**src/rtl/spirose_fb_pkg.sv**
```systemverilog
// Shared constants, state encoding and address helpers for the framebuffer
// reader. The framebuffer is laid out column-major: column, then row, then word.
package spirose_fb_pkg;

  localparam int COLUMN_COUNT  = 128;
  localparam int MUX_COUNT     = 8;
  localparam int WORDS_PER_MUX = 768;
  localparam int DATA_W        = 30;
  localparam int FIFO_DEPTH    = 4;
  localparam int ADDR_W        = $clog2(COLUMN_COUNT * MUX_COUNT * WORDS_PER_MUX);

  localparam int COL_W  = $clog2(COLUMN_COUNT);
  localparam int ROW_W  = $clog2(MUX_COUNT);
  localparam int WORD_W = $clog2(WORDS_PER_MUX);

  localparam logic [COL_W-1:0]  COL_LAST  = COL_W'(COLUMN_COUNT - 1);
  localparam logic [ROW_W-1:0]  ROW_LAST  = ROW_W'(MUX_COUNT - 1);
  localparam logic [WORD_W-1:0] WORD_LAST = WORD_W'(WORDS_PER_MUX - 1);

  typedef enum logic [1:0] {
    IDLE,
    STREAM,
    DRAIN
  } fb_state_t;

  // Linear RAM address of (col, row, word); all arithmetic stays at ADDR_W.
  function automatic logic [ADDR_W-1:0] fb_addr(input logic [COL_W-1:0]  col,
                                                input logic [ROW_W-1:0]  row,
                                                input logic [WORD_W-1:0] word);
    logic [ADDR_W-1:0] line;
    line = ADDR_W'(col) * ADDR_W'(MUX_COUNT) + ADDR_W'(row);
    return line * ADDR_W'(WORDS_PER_MUX) + ADDR_W'(word);
  endfunction

  // One-hot row select for the driver multiplexer.
  function automatic logic [MUX_COUNT-1:0] row_onehot(input logic [ROW_W-1:0] row);
    return MUX_COUNT'(1) << row;
  endfunction

endpackage

```
**src/rtl/sync_fifo.sv**
```systemverilog
// Small first-word-fall-through FIFO. The head word is held in its own
// register so the consumer sees a registered output that reads zero when empty.
module sync_fifo #(
  parameter  int DATA_W = 30,
  parameter  int DEPTH  = 4,
  localparam int PTR_W  = $clog2(DEPTH),
  localparam int CNT_W  = $clog2(DEPTH + 1)
) (
  input  logic              clk,
  input  logic              rst,
  input  logic              push,
  input  logic [DATA_W-1:0] wdata,
  input  logic              pop,
  output logic [DATA_W-1:0] rdata,
  output logic              empty,
  output logic              full,
  output logic [CNT_W-1:0]  count
);

  logic [DATA_W-1:0] mem [DEPTH];
  logic [PTR_W-1:0]  wr_ptr;
  logic [PTR_W-1:0]  rd_ptr;
  logic [DATA_W-1:0] head;
  logic              do_push;
  logic              do_pop;
  logic [CNT_W-1:0]  remain;
  logic [PTR_W-1:0]  rd_next;

  assign empty   = (count == '0);
  assign full    = (count == CNT_W'(DEPTH));
  assign do_pop  = pop && !empty;
  assign do_push = push && (!full || do_pop);
  // Entries that survive this cycle's pop, and where the next head lives.
  assign remain  = count - CNT_W'(do_pop);
  assign rd_next = rd_ptr + PTR_W'(do_pop);
  assign rdata   = head;

  // Storage array: data only, never reset.
  always_ff @(posedge clk) begin
    if (do_push) mem[wr_ptr] <= wdata;
  end

  // Pointer and occupancy bookkeeping; push+pop together leaves count unchanged.
  always_ff @(posedge clk or posedge rst) begin
    if (rst) begin
      wr_ptr <= '0;
      rd_ptr <= '0;
      count  <= '0;
    end else begin
      if (do_push) wr_ptr <= wr_ptr + PTR_W'(1);
      if (do_pop)  rd_ptr <= rd_ptr + PTR_W'(1);
      count <= count + CNT_W'(do_push) - CNT_W'(do_pop);
    end
  end

  // Head register: next stored word, else the word arriving into an empty FIFO.
  always_ff @(posedge clk or posedge rst) begin
    if (rst) begin
      head <= '0;
    end else if (remain != '0) begin
      head <= mem[rd_next];
    end else if (do_push) begin
      head <= wdata;
    end else begin
      head <= '0;
    end
  end

endmodule

```
**src/rtl/framebuffer_reader.sv**
```systemverilog
// Streams one rotation slice of LED data from the framebuffer RAM to the
// driver controller, one 30-bit word per cycle under valid/ready, and steps
// the one-hot row multiplexer each time the driver latches a row.
module framebuffer_reader
  import spirose_fb_pkg::*;
(
  input  logic                 clk,
  input  logic                 rst,
  input  logic                 position_sync,
  input  logic                 column_ready,
  output logic [ADDR_W-1:0]    ram_addr,
  output logic                 ram_rd,
  input  logic [DATA_W-1:0]    ram_q,
  output logic [DATA_W-1:0]    framebuffer_dat,
  output logic                 fb_valid,
  input  logic                 fb_ready,
  input  logic                 row_latched,
  output logic [MUX_COUNT-1:0] mux_onehot,
  output logic                 column_done,
  output logic                 overrun
);

  localparam int CNT_W = $clog2(FIFO_DEPTH + 1);
  localparam int LVL_W = CNT_W + 1;
  localparam logic [LVL_W-1:0] LVL_LIMIT = LVL_W'(FIFO_DEPTH);

  fb_state_t         state_q;
  fb_state_t         state_d;
  logic [COL_W-1:0]  column;
  logic [COL_W-1:0]  cur_col;
  logic              pending;
  logic [ROW_W-1:0]  row;
  logic [WORD_W-1:0] word;
  logic              in_flight;
  logic              start;
  logic              issue;
  logic              finish;
  logic              pop;
  logic              fifo_empty;
  logic              fifo_full;
  logic [CNT_W-1:0]  fifo_count;
  logic [LVL_W-1:0]  level;
  logic              mux_started;
  logic [ROW_W-1:0]  display_row;
  logic [ROW_W-1:0]  display_next;

  assign fb_valid = !fifo_empty;
  assign pop      = fb_valid && fb_ready;
  // Words already buffered plus the one read still coming back from RAM.
  assign level    = LVL_W'(fifo_count) + LVL_W'(in_flight);
  assign ram_rd   = issue;
  assign ram_addr = fb_addr(cur_col, row, word);

  sync_fifo #(
    .DATA_W (DATA_W),
    .DEPTH  (FIFO_DEPTH)
  ) u_fifo (
    .clk   (clk),
    .rst   (rst),
    .push  (in_flight),
    .wdata (ram_q),
    .pop   (pop),
    .rdata (framebuffer_dat),
    .empty (fifo_empty),
    .full  (fifo_full),
    .count (fifo_count)
  );

  // Next-state and per-cycle strobes for the column streaming FSM.
  always_comb begin
    state_d = state_q;
    start   = 1'b0;
    issue   = 1'b0;
    finish  = 1'b0;
    unique case (state_q)
      IDLE: begin
        if (pending && column_ready) begin
          start   = 1'b1;
          state_d = STREAM;
        end
      end
      STREAM: begin
        if (level < LVL_LIMIT && !fifo_full) begin
          issue = 1'b1;
          if (row == ROW_LAST && word == WORD_LAST) state_d = DRAIN;
        end
      end
      DRAIN: begin
        if (pop && fifo_count == CNT_W'(1) && !in_flight) begin
          finish  = 1'b1;
          state_d = IDLE;
        end
      end
      default: state_d = IDLE;
    endcase
  end

  // FSM state register.
  always_ff @(posedge clk or posedge rst) begin
    if (rst) state_q <= IDLE;
    else     state_q <= state_d;
  end

  // Slice index tracking; a second sync before the first is consumed is an overrun.
  always_ff @(posedge clk or posedge rst) begin
    if (rst) begin
      column  <= COL_LAST;
      pending <= 1'b0;
      overrun <= 1'b0;
    end else if (position_sync) begin
      column  <= (column == COL_LAST) ? '0 : column + COL_W'(1);
      pending <= 1'b1;
      if (pending && !start) overrun <= 1'b1;
    end else if (start) begin
      pending <= 1'b0;
    end
  end

  // Read address walk: word fastest, then row, within the latched column.
  always_ff @(posedge clk or posedge rst) begin
    if (rst) begin
      cur_col <= '0;
      row     <= '0;
      word    <= '0;
    end else if (start) begin
      cur_col <= column;
      row     <= '0;
      word    <= '0;
    end else if (issue) begin
      if (word == WORD_LAST) begin
        word <= '0;
        if (row != ROW_LAST) row <= row + ROW_W'(1);
      end else begin
        word <= word + WORD_W'(1);
      end
    end
  end

  // RAM returns data one cycle after the strobe; mark that cycle for the FIFO push.
  always_ff @(posedge clk or posedge rst) begin
    if (rst) in_flight <= 1'b0;
    else     in_flight <= issue;
  end

  // Registered end-of-column pulse.
  always_ff @(posedge clk or posedge rst) begin
    if (rst) column_done <= 1'b0;
    else     column_done <= finish;
  end

  assign display_next = (display_row == ROW_LAST) ? '0 : display_row + ROW_W'(1);

  // Row multiplexer: blank until the first latch, then cycle through the rows.
  always_ff @(posedge clk or posedge rst) begin
    if (rst) begin
      mux_started <= 1'b0;
      display_row <= '0;
      mux_onehot  <= '0;
    end else if (row_latched) begin
      if (!mux_started) begin
        mux_started <= 1'b1;
        display_row <= '0;
        mux_onehot  <= row_onehot('0);
      end else begin
        display_row <= display_next;
        mux_onehot  <= row_onehot(display_next);
      end
    end
  end

endmodule

```
**config.mk**
```make
export PLATFORM = asap7
export DESIGN_NAME = framebuffer_reader
export DESIGN_NICKNAME = d
export VERILOG_FILES = /design/src/rtl/spirose_fb_pkg.sv /design/src/rtl/sync_fifo.sv /design/src/rtl/framebuffer_reader.sv
export SDC_FILE = /design/constraint.sdc
export NUM_CORES = 1
export LEC_CHECK = 0
export ABC_CLOCK_PERIOD_IN_PS = 380
export BUFFER_PORTS_ARGS = -buffer_cell BUFx4_ASAP7_75t_R
export CORE_ASPECT_RATIO = 1.2
export CORE_UTILIZATION = 50
export CORNER = BC
export DETAILED_ROUTE_END_ITERATION = 10
export PLACE_DENSITY = 0.71
export SYNTH_ARGS = -nofsm -noshare
export SYNTH_HDL_FRONTEND = slang
export SYNTH_SLANG_ARGS = --single-unit
```
**constraint.sdc**
```tcl
# times in ps, capacitances in fF
create_clock -name clk -period 380 [get_ports clk]
set_input_delay 19 -clock clk [delete_from_list [all_inputs] [get_ports clk]]
set_output_delay 19 -clock clk [all_outputs]
set_load 1 [all_outputs]
```
; After elaboration in Yosys (flattened, before gate mapping)
; Memories as Yosys holds them, arrays and structs flattened.
; Cells that the tools add are included.
[classes]
eq_ne = 13
muxes = 28
magnitude_cmp = 1
reduce_logical = 24
shifts = 1
add_sub_neg = 13
mul = 1
[op_table]
columns = op, n
row1 = two-way mux 30 bit, 2
row2 = two-way mux 10 bit, 3
row3 = adder 20 x 10 -> 20 bit, 1
row4 = two-way mux 3 bit, 6
row5 = "multiplier 11 x 2 -> 12 bit, second input constant", 1
row6 = adder 10 x 3 -> 11 bit, 1
row7 = "adder 10 x 1 -> 10 bit, second input constant", 1
row8 = "equality test 10 bit, second input constant", 1
row9 = two-way mux 1 bit, 10
row10 = "equality test 3 bit, second input constant", 3
row11 = logical AND 1 bit, 9
row12 = two-way mux 2 bit, 4
row13 = two-way mux 8 bit, 1
row14 = "!= test 2 bit, second input constant", 4
row15 = nonzero test 2 bit, 4
row16 = "<< shifter 1 x 3 -> 8 bit, first input constant", 1
row17 = "adder 7 x 1 -> 7 bit, second input constant", 1
row18 = "equality test 7 bit, second input constant", 1
row19 = two-way mux 7 bit, 1
row20 = "adder 3 x 1 -> 3 bit, second input constant", 2
row21 = case mux 2 bit (3 select lines), 1
row22 = subtractor 3 x 1 -> 3 bit, 2
row23 = "adder 2 x 1 -> 2 bit, second input constant", 2
row24 = adder 3 x 1 -> 4 bit, 1
row25 = 15 further kinds, 18
[totals]
output_inout_bits = 62
ff_bits = 82
input_bits = 36
mem_count = 1
ram_bits = 120
wordCells = 98
[memory_table]
columns = memory, words, word_bits, read_ports, rd_clocked_by_memory_dff, write_ports, line
row1 = u_fifo.mem, 4, 30, 1, 0, 1, sync_fifo.sv:20  ; logic [DATA_W-1:0] mem [DEPTH];

; Longest topological paths before layout
; Gate-level depths: netlist (run 1).
[depth]
depth_word = 8
depth_mapped = 12
depth_no_buf = 8

; Hierarchy
; Synthesis (run 1) repeated with hierarchy kept, for this count alone.
[unflattened]
cells_unflattened = 1024
hier_area_um2 = 143.759
[modules_own_cells]
columns = mod, cells_each, seq_area_each_um2, instances, area_each_um2
row1 = sync_fifo, 718, 49.018, 1, 102.075
row2 = framebuffer_reader, 306, 17.059, 1, 41.684

; Least setup slack after synthesis (run 1)
; OpenSTA, ideal clock, no wires.
[synth_path]
kind = register to output
start = register row[0]
end = output port ram_addr[18]
required_ps = 361.0
t_arrival_ps = 277.5
path_stages_with_launch = 9
n_path_buf = 1
setup_slack_ps = 83.5
path_cell_list = DFFASRHQNx1 BUFx2 XNOR2x2 FAx1 AND4x1 AOI21x1 OR3x1 OR5x1 XNOR2x2
[synth_between]
elab_chain_cells = 3
[synth_lines]
columns = item, line
row1 = start: declaration, framebuffer_reader.sv:32  ; logic [ROW_W-1:0] row;
row2 = start signal: assignment, framebuffer_reader.sv:132  ; if (row != ROW_LAST) row <= row + ROW_W'(1);
row3 = adder 10 x 3 -> 11 bit, spirose_fb_pkg.sv:31  ; line = ADDR_W'(col) * ADDR_W'(MUX_COUNT) + ADDR_W'(row);
row4 = multiplier 11 x 2 -> 12 bit, spirose_fb_pkg.sv:32  ; return line * ADDR_W'(WORDS_PER_MUX) + ADDR_W'(word);
row5 = adder 20 x 10 -> 20 bit, spirose_fb_pkg.sv:32
row6 = end: declaration, framebuffer_reader.sv:11  ; output logic [ADDR_W-1:0] ram_addr,
; Every way passes these cells.

; Worst setup path after layout (run 1)
[layout_path]
start = register row[2]
end = output port ram_addr[18]
; Same word-level chain as after synthesis.

==> results.yml, run 1 <==
sta:
  max_slew_margin_pct: 46.9
  setup-violations-final: 0
  unrepaired_setup_endpoints_after_global_routing: "false"
  fin_hold_viols: 0
  timing.final.max_slew_violations: 0
  max_clock_freq_mhz: 2740
  setup_total_negative_slack_ps: 0
  final_worst_clock_skew_ps: 4.23
  final.period_utilization_pct: 96.2
  min_period_ps: 365
  worst_slew_pin_slew_ps: 170
power:
  pwr-share-seq_pct: 38.7
  vdd.ir_drop.worst_mv: 6.71
  comb_power_share_pct: 47.7
  internal_power_mw: 2.97
  switchingPower_mw: 1.47
  pwr_density_cell_nw_per_um2: 26000
  static_leakage_nw: 96.8
  power.switching_fraction_pct: 33.2
  clkPwrFrac_pct: 13.6
clock_network:
  clock-sinks: 202
  clock_edge_transition_at_the_registers_on_the_reported_setup_and_hold_paths_ps: 13
  cts-root-buf: "BUFx4_ASAP7_75t_R"
  h-tree-depth: 1
  tritoncts: "done"
  worst_skew_pair.late_latency_ps: 69
  numCtsBuffers: 23
  cts.repair_timing.setup_buffer_count: 0
  cts_buffer_depth: 3
drt:
  avgRoutedWirePerCell_um: 1.80
  m3WireLength_um: 1380
  m2Wirelength_um: 966
  detail_route.iter0.violations: 203
  drt_pass1_iterations: 4
  route.vias.total: 9747
  viasPerCell: 6.65
  drt-total-wl_um: 2630
  antenna_violating_nets_post_route: 0
  post-route-drc-count: 0
  route.m4.wl_um: 211
layout:
  nFillCells: 1519
  area_delta_synth_final_pct: 19.2
  multi_input_area_um2: 65.8
  design.final.nets: 1352
  post_route_cells_drive_above_1_share_pct: 34.7
  finish.utilization_pct: 60.5
  ff_latch_area_um2: 66.1
  diodes: 0
setup_path:
  critPathRequiredTime_ps: 361
  cp_data_arrival_time_ps: 346
  worst-setup-path-type: "register to output pin"
  critPathLaunchType: "register"
  cpPeakStageDelay_ps: 79
  path_buf_inv: 1
  cp_cell_sequence: "OR3x1 -> AND4x1 -> XNOR2x2 -> OR3x1 -> OR5x1 -> XNOR2x2 -> BUFx4"
  timing.critical_path.slowest_stage_cell: "DFFASRHQNx1_ASAP7_75t_R"
  critical_path_peak_fanout: 16
  cp-end-kind: "output pin"
  top_delay_family_on_crit_path: "simple AND/OR/NAND/NOR gates"
die:
  placement_rows: 68
  die_height_um: 20.6
  starting_density_of_the_core_pct: 50.8
  dieArea_um2: 359
  num_io_pins: 98
  die-width_um: 17.5
  core_region_area_um2: 283
placed_design:
  gp_routability_congestion: 0.548
  port_buffers: 97
  place.detailed.hpwl_um: 1660
yosys:
  synth_largest_type_area_fraction_pct: 24.4
  gate_count_post_synth: 1043
  ys.flop_type: "DFFHQNx1_ASAP7_75t_R"
  ys_seq_area_share_pct: 46.1
  netlist_area_um2: 143
  synth.ff_latch_count: 202
  synth.largest_area_cell: "DFFHQNx1_ASAP7_75t_R"
  synth_warn: 1
  fraction_of_synthesis_flops_using_an_asynchronous_set_or_reset_pin_pct: 40.6
  syn-mean-instance-area_um2: 0.138
  yosys.cell_types.count: 41
  synth.area.top_cells: "DFFHQNx1_ASAP7_75t_R (24%), DFFASRHQNx1_ASAP7_75t_R (22%), AO21x1_ASAP7_75t_R (9.8%)"
run_status:
  outcome: "finished clean"
global_route:
  via_count_of_the_first_global_routing_pass: 9218
  first_pass_grt_wire_length_um: 4320
  grt_util_all_layers_pct: 8.82
  globalRouteOverflowTotal: 0
  grt_start_max_net_pins: 54
job:
  drv_cap: 0
worst_hold_path:
  hp-class: "input port to register"
## cells by family after synthesis
logic type | synth area share (%)
AOI/OAI and AO/OA | 23.8
adders and majority gates | 0.376
xor gates and xnor gates | 2.91
other | 0.0305
and+or+nand+nor | 18.8
DFF | 46.1
buffers and inverters | 8.07
## placed cells by master (no fill, tap or decap), types with 3 or more instances in the layout
| cell type | n |
|---|---|
| OA211x2_ASAP7_75t_R | 29 |
| BUFx8_ASAP7_75t_R | 20 |
| NAND2x1_ASAP7_75t_R | 90 |
| DFFASRHQNx1_ASAP7_75t_R | 82 |
| OR5x1_ASAP7_75t_R | 3 |
| OAI21x1_ASAP7_75t_R | 12 |
| OAI22x1_ASAP7_75t_R | 11 |
| BUFx4f_ASAP7_75t_R | 5 |
| BUFx6f_ASAP7_75t_R | 4 |
| AND4x1_ASAP7_75t_R | 16 |
| OA21x2_ASAP7_75t_R | 55 |
| AND3x2_ASAP7_75t_R | 3 |
| NOR2x1_ASAP7_75t_R | 102 |
| AO211x2_ASAP7_75t_R | 8 |
| OR4x1_ASAP7_75t_R | 8 |
| AO21x1_ASAP7_75t_R | 160 |
| XOR2x2_ASAP7_75t_R | 8 |
| AND2x2_ASAP7_75t_R | 31 |
| AOI21x1_ASAP7_75t_R | 7 |
| AO32x1_ASAP7_75t_R | 22 |
| OR3x1_ASAP7_75t_R | 16 |
| INVx1_ASAP7_75t_R | 117 |
| TIEHIx1_ASAP7_75t_R | 82 |
| BUFx4_ASAP7_75t_R | 100 |
| AND3x1_ASAP7_75t_R | 15 |
| BUFx3_ASAP7_75t_R | 10 |
| OA31x2_ASAP7_75t_R | 10 |
| OR2x2_ASAP7_75t_R | 8 |
| XNOR2x2_ASAP7_75t_R | 18 |
| BUFx2_ASAP7_75t_R | 139 |
| DFFHQNx1_ASAP7_75t_R | 120 |
## path summary, 6_finish.rpt
kind                                               to  slack [ps]  cells past startpoint                       from
max in group asynchronous         pending$_DFFE_PP0P_         279                      5                        rst
hold / removal                 state_q[0]$_DFFE_PP0P_           5                      4               column_ready
setup reg to reg           u_fifo.rdata[23]$_DFF_PP0_          86                      9  u_fifo.count[1]$_DFF_PP0_
hold reg to reg             mux_onehot[0]$_DFFE_PP0P_          39                      1  mux_onehot[0]$_DFFE_PP0P_
setup / recovery                         ram_addr[18]          15                      7         row[2]$_DFFE_PP0P_
min in group asynchronous  display_row[2]$_DFFE_PP0P_           6                      4                        rst
## cell usage after synthesis, drive strengths merged (2+ instances only)
cell,count
OA31,10
AND4,16
AO211,8
AOI21,7
AND2,31
OR2,9
DFFASRHQN,82
NAND2,91
NOR2,102
OAI22,11
AO32,22
INV,117
BUF,78
DFFHQN,120
OAI21,12
OA21,55
XNOR2,18
AND3,19
OR4,8
AO21,160
OR3,17
OR5,3
OA211,29
XOR2,8
FA,2
## per-layer routing
metal	GRT usage [%]	vias up	share of wire (%)
M5	2.08	0	3.0
M3	18.9	412	52
M2	19.9	5324	37
M4	1.88	87	8.0
M1	-	3924	-
M7	0	-	0
M6	0	0	0
## sequential cells by signal, summed over array words and instances, names as in the netlist, 2 cells and up
signal	cells
u_fifo.mem	120
u_fifo.count	3
display_row	3
u_fifo.wr_ptr	2
state_q	2
u_fifo.rdata	30
u_fifo.rd_ptr	2
column	7
cur_col	7
mux_onehot	8
word	10
row	3
## what timing repair did
action / 4_1_cts / 5_1_grt
hold endpoints to repair: 203 / 0
hold buffers: 132 / 0
gates resized for setup: 0 / 0
## per-stage QoR
step	cells	cell area (um2)	hold slack, ps	power, mW	setup slack, ps
after floorplan	1124	147	19.1	3.49	83.5
after global placement	1293	156	37.8	3.72	90.1
after detailed placement	1293	156	37.9	3.74	87.9
after CTS	1466	171	2.52	4.46	12.8
after global routing	1466	171	3.05	4.60	2.61
final	1466	171	4.78	4.44	14.6
## area by class of cell
class                      count  area share (%)
clock inverter                 5           0.162
clock buffer                  36            2.93
tap                          136            2.32
tie                           82            2.10
inverter                     117            3.09
multi-input combinational    645            38.5
timing repair buffer         243            12.3
sequential                   202            38.6
## worst reg2reg max path: stages (launching register included)
cell	delay (ps)
DFFASRHQNx1_ASAP7_75t_R	64
AND3x4_ASAP7_75t_R	35
INVx4_ASAP7_75t_R	7
AO21x1_ASAP7_75t_R	20
NAND2x2_ASAP7_75t_R	8
BUFx3_ASAP7_75t_R	51
OA211x2_ASAP7_75t_R	59
INVx1_ASAP7_75t_R	6
AO32x1_ASAP7_75t_R	17
BUFx2_ASAP7_75t_R	14
## power groups by stage
stage | sequential (mW) | combinational, mW | clock, mW
after floorplan | 1.71 | 1.78 | 0
after global placement | 1.74 | 1.98 | 0
after detailed placement | 1.74 | 2.00 | 0
after CTS | 1.72 | 2.13 | 0.610
after global routing | 1.74 | 2.22 | 0.633
final | 1.72 | 2.12 | 0.605
Power figures use the tool's default switching activity.
==> run 2: changes to the inputs <==
--- a/config.mk
+++ b/config.mk
@@ -12,6 +12,7 @@
 export CORNER = BC
 export DETAILED_ROUTE_END_ITERATION = 10
 export PLACE_DENSITY = 0.71
+export RECOVER_POWER = 25
 export SYNTH_ARGS = -nofsm -noshare
 export SYNTH_HDL_FRONTEND = slang
 export SYNTH_SLANG_ARGS = --single-unit
==> run 2 against run 1 <==
Global-route usage did not move. Total power barely moved. Clock power about the same. Via count increased by 0.18%. First-iteration DRC count is the same. Fmax is essentially flat.
==> results.yml, run 2 (synthesized netlist as in run 1, its figures left out) <==
drt:
  avgRoutedWirePerCell_um: 1.80
  antenna_violating_nets_post_route: 0
  detail_route.iter0.violations: 203
  viasPerCell: 6.66
  m2Wirelength_um: 969
  m3WireLength_um: 1380
  drt-total-wl_um: 2630
  route.vias.total: 9765
  top_layer_used: "M5"
  drt_pass1_iterations: 4
  route.m4.wl_um: 209
  post-route-drc-count: 0
setup_path:
  cpPeakStageDelay_ps: 79
  cp_data_arrival_time_ps: 346
  path_buf_inv: 1
  critPathLaunchType: "register"
  critical_path_peak_fanout: 16
  top_delay_family_on_crit_path: "simple AND/OR/NAND/NOR gates"
  worst-setup-path-type: "register to output pin"
  timing.critical_path.slowest_stage_cell: "DFFASRHQNx1_ASAP7_75t_R"
  critPathRequiredTime_ps: 361
  cp-end-kind: "output pin"
  rr_startpoint: "u_fifo.count[1]$_DFF_PP0_"
  cp_cell_sequence: "OR3x1 -> AND4x1 -> XNOR2x2 -> OR3x1 -> OR5x1 -> XNOR2x2 -> BUFx4"
  worstSetupStartpoint: "row[2]$_DFFE_PP0P_"
power:
  vdd.ir_drop.worst_mv: 6.72
  pwr_density_cell_nw_per_um2: 26000
  static_leakage_nw: 96.8
die:
  num_io_pins: 98
  placement_rows: 68
  core_region_area_um2: 283
  die-width_um: 17.5
  starting_density_of_the_core_pct: 50.8
  dieArea_um2: 359
  die_height_um: 20.6
clock_network:
  cts-root-buf: "BUFx4_ASAP7_75t_R"
  clock-sinks: 202
  clock_edge_transition_at_the_registers_on_the_reported_setup_and_hold_paths_ps: 13
  h-tree-depth: 1
  cts.repair_timing.setup_buffer_count: 0
  tritoncts: "done"
  cts_buffer_depth: 3
  worst_skew_pair.late_latency_ps: 69
  numCtsBuffers: 23
layout:
  diodes: 0
  layout.cells.most_common_list: "AO21x1_ASAP7_75t_R (160), BUFx2_ASAP7_75t_R (141), DFFHQNx1_ASAP7_75t_R (120)"
  registers.top_by_ff_count: "u_fifo.mem"
  max_reg_flops: 120
  layout_commonest_cell: "AO21x1_ASAP7_75t_R"
  area_delta_synth_final_pct: 19.2
  design.final.nets: 1352
  layoutNonFillerInstCount: 1466
  post_route_cells_drive_above_1_share_pct: 34.6
sta:
  final_worst_clock_skew_ps: 4.22
  timing.final.max_slew_violations: 0
  worst_slew_pin_slew_ps: 305
  min_period_ps: 365
  setup-violations-final: 0
  max_clock_freq_mhz: 2740
  max_slew_margin_pct: 4.69
  unrepaired_setup_endpoints_after_global_routing: "false"
  final.period_utilization_pct: 96.2
  fin_hold_viols: 0
  setup_total_negative_slack_ps: 0
global_route:
  via_count_of_the_first_global_routing_pass: 9218
  grt_start_max_net_pins: 54
  first_pass_grt_wire_length_um: 4320
  grt_util_all_layers_pct: 8.82
  globalRouteOverflowTotal: 0
placed_design:
  gp_routability_congestion: 0.548
  dp.cells: 1293
  port_buffers: 97
  place.detailed.hpwl_um: 1660
worst_hold_path:
  hp-class: "input port to register"
  start_point_of_the_worst_min_delay_path: "column_ready"
job:
  drv_cap: 0
run_status:
  outcome: "finished clean"
[run 2: final cells by class]
cell class                 instances  area, um2
tap                              136       3.97
inverter                         117       5.26
timing repair buffer             243       21.0
fill                            1519        112
tie                               82       3.59
multi-input combinational        645       65.8
sequential                       202       66.1
clock buffer                      36       5.02
clock inverter                     5      0.277
[run 2: final timing paths]
kind / to / cells past startpoint / slack [ps]
max in group asynchronous: pending$_DFFE_PP0P_ / 5 / 204
max: ram_addr[18] / 7 / 15
max reg2reg: u_fifo.rdata[23]$_DFF_PP0_ / 9 / 86
min reg2reg: mux_onehot[0]$_DFFE_PP0P_ / 1 / 39
min: state_q[0]$_DFFE_PP0P_ / 4 / 5
min in group asynchronous: display_row[2]$_DFFE_PP0P_ / 4 / 44
[run 2: power breakdown]
group          switching (mW)  total, mW  internal, mW
logic                   0.915       2.12          1.20
registers               0.277       1.72          1.44
clock network           0.283      0.606         0.323
total                    1.47       4.44          2.97
[run 2: worst min-delay path, stage by stage]
cell	delay [ps]
BUFx4_ASAP7_75t_R	16
INVx1_ASAP7_75t_R	6
OR4x1_ASAP7_75t_R	35
NAND2x1_ASAP7_75t_R	9
[run 2: metal layers]
| layer | GRT usage, % | up-vias |
|---|---|---|
| M1 | - | 3924 |
| M2 | 19.9 | 5339 |
| M3 | 18.9 | 416 |
| M4 | 1.88 | 86 |
| M5 | 2.08 | 0 |
| M6 | 0 | 0 |
| M7 | 0 | - |
[run 2: what timing repair did]
action	CTS	global route
hold buffers	132	0
endpoints found under the hold margin	203	0
resized for setup	0	0
[run 2: through the flow]
step	worst slack, ps	instance area (um2)	hold slack, ps	total power, mW	util, %
finish	14.5	171	4.77	4.44	60.5
global route	2.61	171	3.05	4.60	60.5
CTS	12.8	171	2.52	4.46	60.5
detailed placement	87.9	156	37.9	3.74	55.2
global placement	90.1	156	37.8	3.72	55.2
floorplan	83.5	147	19.1	3.49	-
